## src/rtl/mux_rr_reg.sv

```systemverilog
// N-channel registered mux: explicit select, fixed priority or round-robin.
// Latency: 1 cycle from input transfer to out_valid; sustains 1 word/cycle.
// Backpressure: in_ready only to the granted channel, and only when the output register can load.
//
// Ports:
//   clk, rst          rising-edge clock, synchronous active-high reset
//   mode, sel         00 explicit (sel), 01 fixed priority, 10/11 round-robin
//   in_valid/in_ready per-channel handshake; in_ready is combinational
//   in_data           packed, channel i at [i*WIDTH +: WIDTH]
//   out_valid/out_ready, out_data, out_sel  registered output stage
module mux_rr_reg #(
    parameter int NUM_CH = 4,
    parameter int WIDTH  = 32,
    localparam int CW    = $clog2(NUM_CH)
) (
    input  logic                    clk,
    input  logic                    rst,
    input  logic [1:0]              mode,
    input  logic [CW-1:0]           sel,
    input  logic [NUM_CH-1:0]       in_valid,
    input  logic [NUM_CH*WIDTH-1:0] in_data,
    output logic [NUM_CH-1:0]       in_ready,
    output logic                    out_valid,
    output logic [WIDTH-1:0]        out_data,
    output logic [CW-1:0]           out_sel,
    input  logic                    out_ready
);

    logic [CW-1:0]     ptr;
    logic [NUM_CH-1:0] grant;
    logic              found;
    int                rr_idx;
    logic              any_grant;
    logic [CW-1:0]     gidx;
    logic [WIDTH-1:0]  gdata;
    logic              load;

    // Output register can accept a new word when empty or being drained.
    assign load = ~out_valid | out_ready;

    // One-hot grant. Out-of-range sel codes (non power-of-2 NUM_CH) match
    // no channel, so they simply produce no grant.
    always_comb begin
        grant  = '0;
        found  = 1'b0;
        rr_idx = 0;
        case (mode)
            2'b00: begin
                for (int i = 0; i < NUM_CH; i++) begin
                    if (int'(sel) == i) begin
                        grant[i] = in_valid[i];
                    end
                end
            end
            2'b01: begin
                for (int i = 0; i < NUM_CH; i++) begin
                    if (!found && in_valid[i]) begin
                        grant[i] = 1'b1;
                        found    = 1'b1;
                    end
                end
            end
            default: begin
                // Search ptr, ptr+1, ... with wrap; ptr is always < NUM_CH.
                for (int k = 0; k < NUM_CH; k++) begin
                    rr_idx = int'(ptr) + k;
                    if (rr_idx >= NUM_CH) begin
                        rr_idx = rr_idx - NUM_CH;
                    end
                    if (!found && in_valid[rr_idx]) begin
                        grant[rr_idx] = 1'b1;
                        found         = 1'b1;
                    end
                end
            end
        endcase
    end

    // Encode the grant into an index and pick the matching data word.
    always_comb begin
        gidx      = '0;
        gdata     = '0;
        any_grant = |grant;
        for (int i = 0; i < NUM_CH; i++) begin
            if (grant[i]) begin
                gidx  = CW'(i);
                gdata = in_data[i*WIDTH +: WIDTH];
            end
        end
    end

    assign in_ready = grant & {NUM_CH{load & ~rst}};

    always_ff @(posedge clk) begin
        if (rst) begin
            out_valid <= 1'b0;
            out_data  <= '0;
            out_sel   <= '0;
            ptr       <= '0;
        end else if (load) begin
            if (any_grant) begin
                out_valid <= 1'b1;
                out_data  <= gdata;
                out_sel   <= gidx;
                // Pointer only advances on a round-robin transfer; it is
                // left alone on mode changes so fairness history survives.
                if (mode[1]) begin
                    ptr <= (gidx == CW'(NUM_CH - 1)) ? '0 : gidx + CW'(1);
                end
            end else begin
                // Drain: data and sel keep their last values.
                out_valid <= 1'b0;
            end
        end
    end

endmodule

```

## config.mk

```make
export PLATFORM = ihp-sg13g2
export DESIGN_NAME = mux_rr_reg
export DESIGN_NICKNAME = d
export VERILOG_FILES = /design/src/rtl/mux_rr_reg.sv
export SDC_FILE = /design/constraint.sdc
export NUM_CORES = 1
export LEC_CHECK = 0
export BUFFER_PORTS_ARGS = -buffer_cell sg13g2_buf_2
export CAP_MARGIN = 20
export CORE_MARGIN = 25
export CORE_UTILIZATION = 30
export CTS_CLUSTER_DIAMETER = 80
export DETAILED_ROUTE_END_ITERATION = 10
export SLEW_MARGIN = 40
export SYNTH_ARGS = -nofsm -noshare
export SYNTH_HDL_FRONTEND = slang
export SYNTH_SLANG_ARGS = --single-unit
```

## constraint.sdc

```tcl
create_clock -name clk -period 1.31 [get_ports clk]
set_clock_uncertainty 0.05 [all_clocks]
set_input_delay 0.131 -clock clk [delete_from_list [all_inputs] [get_ports clk]]
set_output_delay 0.131 -clock clk [all_outputs]
set_load 0.02 [all_outputs]
```

==> flow_metrics.env, run 1 <==
export IMPL_status="finished, violations left"
export IMPL_violations="negative setup slack"
export IMPL_syn_area_per_cell_sq_um=13.1
export IMPL_netlist_area_sq_mm=0.00526
export IMPL_worst_slack_ns=-0.135
export IMPL_synth_most_common_cell="o21ai_1"
export IMPL_cpMaxStageDelayCell="dfrbpq_2"
export IMPL_critical_path_most_common_cell="buf_2"
export IMPL_critPathRequiredTime_ns=1.13
export IMPL_whs_ns=0.138
export IMPL_dieArea_sq_mm=0.0333
export IMPL_period_share=1.10
export IMPL_firstDrtPassIters=4
export IMPL_root_buffer="buf_4"
export IMPL_synthCells=403
export IMPL_peakVddDrop_mv=12.1
export IMPL_grt_overflow=0
export IMPL_drive_above_1_share=0.361
export IMPL_area_delta_synth_final_pct=56.4
export IMPL_power_density_mw_per_mm2=408
export IMPL_wl_per_cell_microns=27.4
export IMPL_ys_seq_area_frac=0.345
export IMPL_grt_max_degree=9
export IMPL_arrival_ns=1.26
export IMPL_dr_total_vias=3631
export IMPL_clk_latency_ns=0.23
export IMPL_drt_metal2_wl_mm=10.2
export IMPL_clock_sinks=37
export IMPL_numCtsBuffers=9
export IMPL_dp_cells=655
export IMPL_core_area_sq_mm=0.0169
export IMPL_fmax_mhz=692
export IMPL_htree_levels=3
export IMPL_slew_headroom=0.930
export IMPL_ioPinCount=178
export IMPL_hold_path_class="input port to flop"
export IMPL_die_h_microns=182
export IMPL_crit_chain="buf_2, buf_2, a21oi_1, a221oi_1, buf_2, buf_8, and2_1, buf_8"
export IMPL_yosysTopAreaCell="dfrbpq_1"
export IMPL_grt_pass1_vias=3880
export IMPL_final_cells=687
export IMPL_tap_cells=0
export IMPL_core_rowCount=34
export IMPL_drv_fanout=0
export IMPL_hold_viol=0
export IMPL_start_util=0.311
export IMPL_dr_wl_metal3_mm=7.78
export IMPL_cts_tree="built"
export IMPL_die_w_microns=182
export IMPL_highest_layer="Metal4"
export IMPL_critPathCaptureType="output pin"
export IMPL_drtAntennaViolNets=0
export IMPL_finalWirelength_mm=18.8
export IMPL_critPathMaxFanout=4
export IMPL_synth_main_ff_cell="dfrbpq_1"
export IMPL_portBuffers=177
export IMPL_setup_viol=40
export IMPL_max_cap_viol_count=0
export IMPL_wl_metal4_microns=780
export IMPL_synth_cell_types=25
export IMPL_grt_pass1_wl_mm=27.6
export IMPL_rsz0062_at_grt="yes"
export IMPL_place_congestion=0.589
export IMPL_synth_area_leaders="dfrbpq_1 34%, o21ai_1 13%, and3_1 7.7%"
export IMPL_nets=825
export IMPL_antenna_found_initial=0
export IMPL_fin_util=0.487
export IMPL_cp_start_kind="flop"
export IMPL_critPathMaxStageDelay_ns=0.20
export IMPL_drtIter0Drc=271
export IMPL_finalCriticalPeriod_ns=1.44
export IMPL_p_leak_nw=594
export IMPL_drc_errors=0
export IMPL_viasPerCell=5.29
export IMPL_insertedDiodeCount=0
export IMPL_yosysWarnings=1
export IMPL_ys_ff_latch=37
export IMPL_worst_pin_slew_ns=0.175
export IMPL_clk_path_buf_depth=2
export IMPL_dp_final_hpwl_mm=15.7
export IMPL_slew_violations=0
export IMPL_synth_top_area_share=0.345
export IMPL_clk_pin_slew_ns=0.04
export IMPL_grt_total_usage=0.0751
export IMPL_critPathKind="flop to output pin"
==> layout by cell type (no fill, tap or decap), types with 5 or more instances in the layout <==
cell | synthesis | layout
buf_2 | 8 | 189
o21ai_1 | 75 | 75
buf_1 | 19 | 41
inv_1 | 37 | 39
or2_1 | 37 | 37
nand2_1 | 37 | 37
tiehi | 1 | 37
nor2b_1 | 37 | 36
a22oi_1 | 35 | 35
dfrbpq_1 | 37 | 35
buf_8 | 2 | 33
and3_1 | 32 | 32
buf_4 | 2 | 14
nand2b_1 | 7 | 7
nor2_1 | 10 | 7
a221oi_1 | 5 | 5
==> report_power, final <==
| part | switching [W] | internal, W | total [W] |
|---|---|---|---|
| sequential | 0.0000373 | 0.00169 | 0.00173 |
| combinational | 0.000504 | 0.000595 | 0.00110 |
| clock | 0.000277 | 0.000259 | 0.000536 |
==> timing repair <==
| item | CTS | global route |
|---|---|---|
| setup buffers | 12 | 8 |
| pin swaps | 10 | 14 |
| endpoints found under the setup margin | 40 | 41 |
| resized for setup | 28 | 19 |
| endpoints found under the hold margin | 0 | 0 |
| hold buffers | 0 | 0 |
==> critical path, delay by kind of cell, from the launching register on <==
kind / cells / cell delay (ns)
compound gates: 2 / 0.24
flops: 1 / 0.20
simple gates: 1 / 0.10
buf+inv: 5 / 0.50
==> per-layer routing <==
layer | track usage | up-vias
Metal1 | - | 1917
Metal2 | 0.194 | 1603
Metal3 | 0.114 | 111
Metal4 | 0.00107 | 0
Metal5 | 0 | -
==> flip-flops by register name, summed over array words and instances (netlist names) <==
signal and flops:
out_data 32, out_sel 2, out_valid 1, ptr 2
==> area by class of cell <==
type	count	area, sq um
Clock buffer	9	131
Fill cell	1069	8670
Tie cell	37	269
Inverter	37	203
Clock inverter	3	16.3
Timing Repair Buffer	270	2950
Sequential cell	37	1820
Multi-Input combinational cell	294	2840
==> stage by stage <==
stage	total power (W)	setup TNS, ns	worst slack, ns	area [sq um]
final	0.00336	-3.74	-0.135	8230
after global routing	0.00353	-6.87	-0.234	8230
after CTS	0.00334	-2.97	-0.163	8030
after detailed placement	0.00273	-2.93	-0.145	7600
after global placement	0.00271	-2.29	-0.104	7600
after floorplan	0.00226	0	0.00791	5520
==> cell families (layout without fill, tap and decap cells) <==
group | count (synthesis) | count (layout) | synth area share
AND/OR/NAND/NOR | 169 | 169 | 0.300
AO/OA/AOI/OAI | 125 | 125 | 0.235
buffers and inverters | 71 | 319 | 0.119
flip-flops | 37 | 37 | 0.345
other | 1 | 37 | 0.00138
==> final timing paths <==
path                    from           end  slack (ns)  cells after the start
setup reg to reg      ptr[1]  out_data[16]       -0.13                      9
setup / recovery      ptr[1]   in_ready[2]       -0.13                      8
hold / removal    in_data[5]   out_data[5]        0.14                      4
hold reg to reg   out_sel[1]    out_sel[1]        0.27                      2
Power figures use the tool's default switching activity.
==> run 2: changes to the inputs <==
--- a/constraint.sdc
+++ b/constraint.sdc
@@ -3,3 +3,3 @@
 set_input_delay 0.131 -clock clk [delete_from_list [all_inputs] [get_ports clk]]
 set_output_delay 0.131 -clock clk [all_outputs]
-set_load 0.02 [all_outputs]
+set_load 0.05 [all_outputs]
==> run 2 against run 1 <==
- critical path depth unchanged
- core utilization up 2.5 points
- the run still ends with negative setup slack unresolved
- setup slack worse by 0.025 ns
- clock power about the same
- largest power group unchanged
- non-clock buffer count up 21
- clock-buffer cell count unchanged
==> flow_metrics.env, run 2 (synthesis gave the netlist of run 1 again) <==
export IMPL_largest_reg_flops=32
export IMPL_violations="negative setup slack"
export IMPL_critPathMaxFanout=5
export IMPL_antenna_found_initial=0
export IMPL_portBuffers=177
export IMPL_numCtsBuffers=9
export IMPL_final_common_cell="buf_2"
export IMPL_area_delta_synth_final_pct=64.6
export IMPL_tap_cells=0
export IMPL_period_share=1.12
export IMPL_fin_util=0.512
export IMPL_fmax_mhz=680
export IMPL_insertedDiodeCount=0
export IMPL_grt_pass1_wl_mm=27.4
export IMPL_clk_path_buf_depth=2
export IMPL_viasPerCell=5.27
export IMPL_core_rowCount=34
export IMPL_p_leak_nw=579
export IMPL_finalCriticalPeriod_ns=1.47
export IMPL_ioPinCount=178
export IMPL_placed_area_sq_mm=0.00765
export IMPL_start_util=0.311
export IMPL_hold_viol=0
export IMPL_firstDrtPassIters=4
export IMPL_postLayoutCellArea_sq_mm=0.00866
export IMPL_setup_tns_final_ns=-3.60
export IMPL_drtIter0Drc=182
export IMPL_cp_start_kind="flop"
export IMPL_comb_power_share=0.368
export IMPL_die_w_microns=182
export IMPL_clk_pin_slew_ns=0.05
export IMPL_final_cell_mix="189 x buf_2, 75 x o21ai_1, 53 x buf_1, 40 x inv_1"
export IMPL_hold_path_class="input port to flop"
export IMPL_dp_final_hpwl_mm=15.5
export IMPL_regMostFlops="out_data"
export IMPL_dieArea_sq_mm=0.0333
export IMPL_critPathCaptureType="output pin"
export IMPL_arrival_ns=1.29
export IMPL_htree_levels=3
export IMPL_peakVddDrop_mv=11.2
export IMPL_final_cells=708
export IMPL_swShare=0.271
export IMPL_core_area_sq_mm=0.0169
export IMPL_drtAntennaViolNets=0
export IMPL_power_density_mw_per_mm2=413
export IMPL_power_internal_w=0.00261
export IMPL_slew_headroom=0.910
export IMPL_dp_cells=665
export IMPL_power_frac_clock=0.150
export IMPL_root_buffer="buf_4"
export IMPL_wl_per_cell_microns=27.0
export IMPL_whs_ns=0.100
export IMPL_worst_pin_slew_ns=0.225
export IMPL_dr_total_vias=3732
export IMPL_max_cap_viol_count=0
export IMPL_rsz0062_at_grt="yes"
export IMPL_setup_viol=38
export IMPL_die_h_microns=182
export IMPL_p_seq_frac=0.483
export IMPL_finalWirelength_mm=19.1
export IMPL_worst_slack_ns=-0.160
export IMPL_slew_violations=0
export IMPL_clk_latency_ns=0.22
export IMPL_cts_tree="built"
export IMPL_drive_above_1_share=0.369
export IMPL_status="finished, violations left"
export IMPL_largest_registers="out_data (32), out_sel (2), ptr (2)"
export IMPL_grt_pass1_vias=3737
export IMPL_critPathKind="flop to output pin"
export IMPL_drv_fanout=0
export IMPL_grt_max_degree=9
export IMPL_grt_total_usage=0.0744
export IMPL_switching_power_w=0.000972
export IMPL_critPathRequiredTime_ns=1.13
export IMPL_place_congestion=0.565
export IMPL_drc_errors=0
export IMPL_clock_sinks=37
export IMPL_nets=846
export IMPL_grt_overflow=0
[run 2: per-stage QoR]
| step | total power [W] | worst slack, ns |
|---|---|---|
| global placement | 0.00283 | -0.102 |
| detailed placement | 0.00285 | -0.123 |
| CTS | 0.00350 | -0.141 |
| floorplan | 0.00239 | 0.00791 |
| finish | 0.00358 | -0.160 |
| global route | 0.00376 | -0.232 |
[run 2: layer usage]
layer   routed length (microns)  track usage  part of all wire  up-vias
Metal4                      522      0.00188             0.027        0
Metal1                        -            -                 -     1966
Metal5                        0            0                 0        -
Metal2                    10900        0.196              0.57     1653
Metal3                     7720        0.110              0.40      113
[run 2: timing repair]
action                                 4_1_cts  5_1_grt
pin swaps                                   18       25
endpoints found under the hold margin        0        0
hold buffers                                 0        0
setup endpoints to repair                   39       40
gates resized for setup                     51       37
setup buffers                               25        7
[run 2: final timing paths]
path	start	to	slack [ns]	cells after the start
worst min-delay path	rst	out_data[26]	0.10	4
worst max-delay path	ptr[0]	in_ready[2]	-0.16	8
worst min register to register	out_sel[1]	out_sel[1]	0.26	2
worst max register to register	ptr[0]	out_data[1]	-0.13	11
[run 2: cell type report]
| cell class | instances | area, sq um |
|---|---|---|
| fill | 1035 | 8240 |
| clock inverter | 3 | 16.3 |
| clock buffer | 9 | 131 |
| inverter | 37 | 201 |
| tie | 37 | 269 |
| timing repair buffer | 291 | 3360 |
| sequential | 37 | 1820 |
| multi-input combinational | 294 | 2860 |
[run 2: critical path: stages, from the launching register on]
cell and delay, ns:
dfrbpq_2 0.21, nand2b_1 0.08, buf_1 0.08, a21oi_2 0.05, a221oi_1 0.20, buf_4 0.17, buf_8 0.08, and2_1 0.10
buf_8 0.09
[run 2: power by group through the flow]
stage                     Combinational (W)  Sequential [W]  Clock [W]
after CTS                           0.00121         0.00173   0.000556
after global placement              0.00109         0.00174          0
after floorplan                    0.000462         0.00193          0
after global routing                0.00141         0.00174   0.000614
final                               0.00132         0.00173   0.000536
after detailed placement            0.00111         0.00175          0
==> run 3: changes to the inputs <==
ABC_AREA = 1   (was default)
TNS_END_PERCENT = 50   (was default)
==> run 3 against run 2 <==
- the flow still finishes with violations (negative setup slack)
- critical path depth is 10 higher
- synthesized area is 23% higher
- final cell count is 19% higher
- wire length is 0.43% lower
- non-clock buffer count is 19 lower
- register-to-register slack worse by 0.30 ns
- clock-buffer cell count is 4 higher
- critical path type is now flop to flop
- largest power group is now combinational logic
- highest routed layer unchanged
==> flow_metrics.env, run 3 <==
export IMPL_reg2reg_from="ptr[0]"
export IMPL_ys_ff_latch=37
export IMPL_wl_metal4_microns=230
export IMPL_largest_registers="out_data (32), out_sel (2), ptr (2)"
export IMPL_violations="negative setup slack"
export IMPL_synth_main_ff_cell="dfrbpq_1"
export IMPL_clk_latency_ns=0.18
export IMPL_final_cell_mix="213 x nand2_1, 187 x buf_2, 78 x nand2_2, 49 x buf_1, 47 x nor2_1"
export IMPL_p_leak_nw=771
export IMPL_finalCriticalPeriod_ns=1.74
export IMPL_hold_viol=0
export IMPL_drtIter0Drc=160
export IMPL_grt_overflow=0
export IMPL_dp_final_hpwl_mm=16.4
export IMPL_firstDrtPassIters=4
export IMPL_grt_pass1_vias=4042
export IMPL_power_density_mw_per_mm2=683
export IMPL_cp_start_kind="flop"
export IMPL_final_common_cell="nand2_1"
export IMPL_place_congestion=0.580
export IMPL_synth_cell_types=26
export IMPL_whs_ns=0.0441
export IMPL_grt_total_usage=0.0648
export IMPL_nets=974
export IMPL_max_cap_viol_count=0
export IMPL_critPathMaxStageDelay_ns=0.20
export IMPL_drv_fanout=0
export IMPL_finalWirelength_mm=19.0
export IMPL_insertedDiodeCount=0
export IMPL_root_buffer="buf_8"
export IMPL_dieArea_sq_mm=0.0389
export IMPL_min_to="out_sel[0]"
export IMPL_die_h_microns=197
export IMPL_clk_path_buf_depth=2
export IMPL_die_w_microns=197
export IMPL_synth_top_area_share=0.279
export IMPL_dr_total_vias=3847
export IMPL_numCtsBuffers=9
export IMPL_start_util=0.309
export IMPL_syn_area_per_cell_sq_um=12.0
export IMPL_largest_reg_flops=32
export IMPL_drive_above_1_share=0.474
export IMPL_grt_pass1_wl_mm=28.1
export IMPL_slew_headroom=0.899
export IMPL_wl_per_cell_microns=22.7
export IMPL_netlist_area_sq_mm=0.00650
export IMPL_cpMaxStageDelayCell="dfrbpq_2"
export IMPL_setup_tns_final_ns=-15.97
export IMPL_hold_buffers=0
export IMPL_antenna_found_initial=0
export IMPL_reg2reg_depth=18
export IMPL_core_rowCount=38
export IMPL_ioPinCount=178
export IMPL_drtAntennaViolNets=0
export IMPL_period_share=1.33
export IMPL_peakVddDrop_mv=17.6
export IMPL_hold_path_class="input port to flop"
export IMPL_yosysWarnings=1
export IMPL_regMostFlops="out_data"
export IMPL_status="finished, violations left"
export IMPL_place_ws_ns=-0.380
export IMPL_critPathCaptureType="flop"
export IMPL_rsz0062_at_grt="yes"
export IMPL_totalPowerFinal_w=0.00662
export IMPL_slew_violations=0
export IMPL_htree_levels=3
export IMPL_clk_pin_slew_ns=0.03
export IMPL_grt_max_degree=9
export IMPL_critPathMaxFanout=7
export IMPL_area_delta_synth_final_pct=49.2
export IMPL_crit_start="ptr[0]"
export IMPL_arrival_ns=1.74
export IMPL_worst_slack_ns=-0.427
export IMPL_min_delay_start="rst"
export IMPL_core_area_sq_mm=0.0210
export IMPL_ys_seq_area_frac=0.279
export IMPL_hold_depth=2
export IMPL_crit_chain="buf_8, nand2_2, inv_2, nor2_2, nand2_2, nand2_2, nor2_2, buf_2, nand3_1, nand3_1, nand2_2, nand3_1, nor2_2, nor2_2, buf_4, buf_8, nand2_2, nor2b_2"
export IMPL_ff2ff_setup_slack_ns=-0.43
export IMPL_worstReg2RegEnd="out_data[21]"
export IMPL_critPathRequiredTime_ns=1.32
export IMPL_yosysTopAreaCell="dfrbpq_1"
export IMPL_tap_cells=0
export IMPL_yosys_top_cells_count="218 x nand2_1, 73 x nand2_2, 54 x nor2_1, 37 x dfrbpq_1, 30 x nand2b_2"
export IMPL_clock_sinks=37
export IMPL_setup_viol=41
export IMPL_critPathKind="flop to flop"
export IMPL_fin_util=0.461
export IMPL_synth_most_common_cell="nand2_1"
export IMPL_drt_metal2_wl_mm=10.6
export IMPL_viasPerCell=4.58
export IMPL_synthCells=543
export IMPL_drc_errors=0
export IMPL_critical_path_most_common_cell="nand2_2"
export IMPL_worst_pin_slew_ns=0.253
export IMPL_cts_tree="built"
export IMPL_portBuffers=177
export IMPL_synth_area_leaders="dfrbpq_1 28%, nand2_1 24%, nand2_2 12%"
export IMPL_fmax_mhz=576
export IMPL_dr_wl_metal3_mm=8.18
## run 3: changes by cell type after synthesis, moves of 32 or more
cell | before | now
a22oi_1 | 35 | 1
and3_1 | 32 | 0
nand2_1 | 37 | 218
nand2_2 | 0 | 73
nor2_1 | 10 | 54
o21ai_1 | 75 | 2
or2_1 | 37 | 0
## run 3: how the worst max path moves through the flow
| stage | slack (ns) | endpoint | cells past startpoint |
|---|---|---|---|
| 2_1_floorplan | -0.19 | out_data[10] | 19 |
| 3_3_place_gp | -0.37 | out_data[0] | 17 |
| 3_5_place_dp | -0.38 | out_data[0] | 16 |
| 4_1_cts | -0.37 | out_data[21] | 18 |
| 5_1_grt | -0.57 | out_data[11] | 20 |
| 6_report | -0.43 | out_data[21] | 18 |
## run 3: cells by family (layout without fill, tap and decap cells)
group           Yosys count  count (layout)  share of synthesized area
flops                    37              37                      0.279
simple gates            447             447                      0.614
buf+inv                  45             306                     0.0858
compound gates           12              12                     0.0182
other cells               1              37                    0.00112
xor+xnor                  1               1                    0.00223
## run 3: where the power goes
part | internal [W] | switching (W) | total, W
registers | 0.00195 | 0.0000935 | 0.00204
clock network | 0.000546 | 0.000354 | 0.000901
logic | 0.00182 | 0.00186 | 0.00368
## run 3: worst max-delay path, delay by kind of cell (launching register included)
kind	cells	cell delay, ns
DFF	1	0.20
and+or+nand+nor	13	0.89
buffers and inverters	5	0.46
## run 3: per-stage QoR
step	instances	instance area [sq um]
after floorplan	579	6770
after global placement	816	9200
after detailed placement	816	9200
after CTS	838	9610
after global routing	840	9690
final	840	9690
## run 3: area by class of cell
cell class | instances | area [sq um]
tie | 37 | 269
timing repair buffer | 272 | 3050
fill | 1374 | 11300
inverter | 18 | 120
clock buffer | 13 | 241
clock inverter | 3 | 16.3
multi-input combinational | 460 | 4180
sequential | 37 | 1820
## run 3: per-layer routing
| layer | up-vias | part of all wire | GRT usage |
|---|---|---|---|
| Metal3 | 38 | 0.43 | 0.102 |
| Metal2 | 1594 | 0.56 | 0.164 |
| Metal4 | 0 | 0.012 | 0 |
| Metal5 | - | 0 | 0 |
| Metal1 | 2215 | - | - |
## run 3: timing repair
action | in CTS | in global routing
setup buffers | 6 | 2
resized for setup | 19 | 10
pin swaps | 4 | 1
setup endpoints to repair | 41 | 41
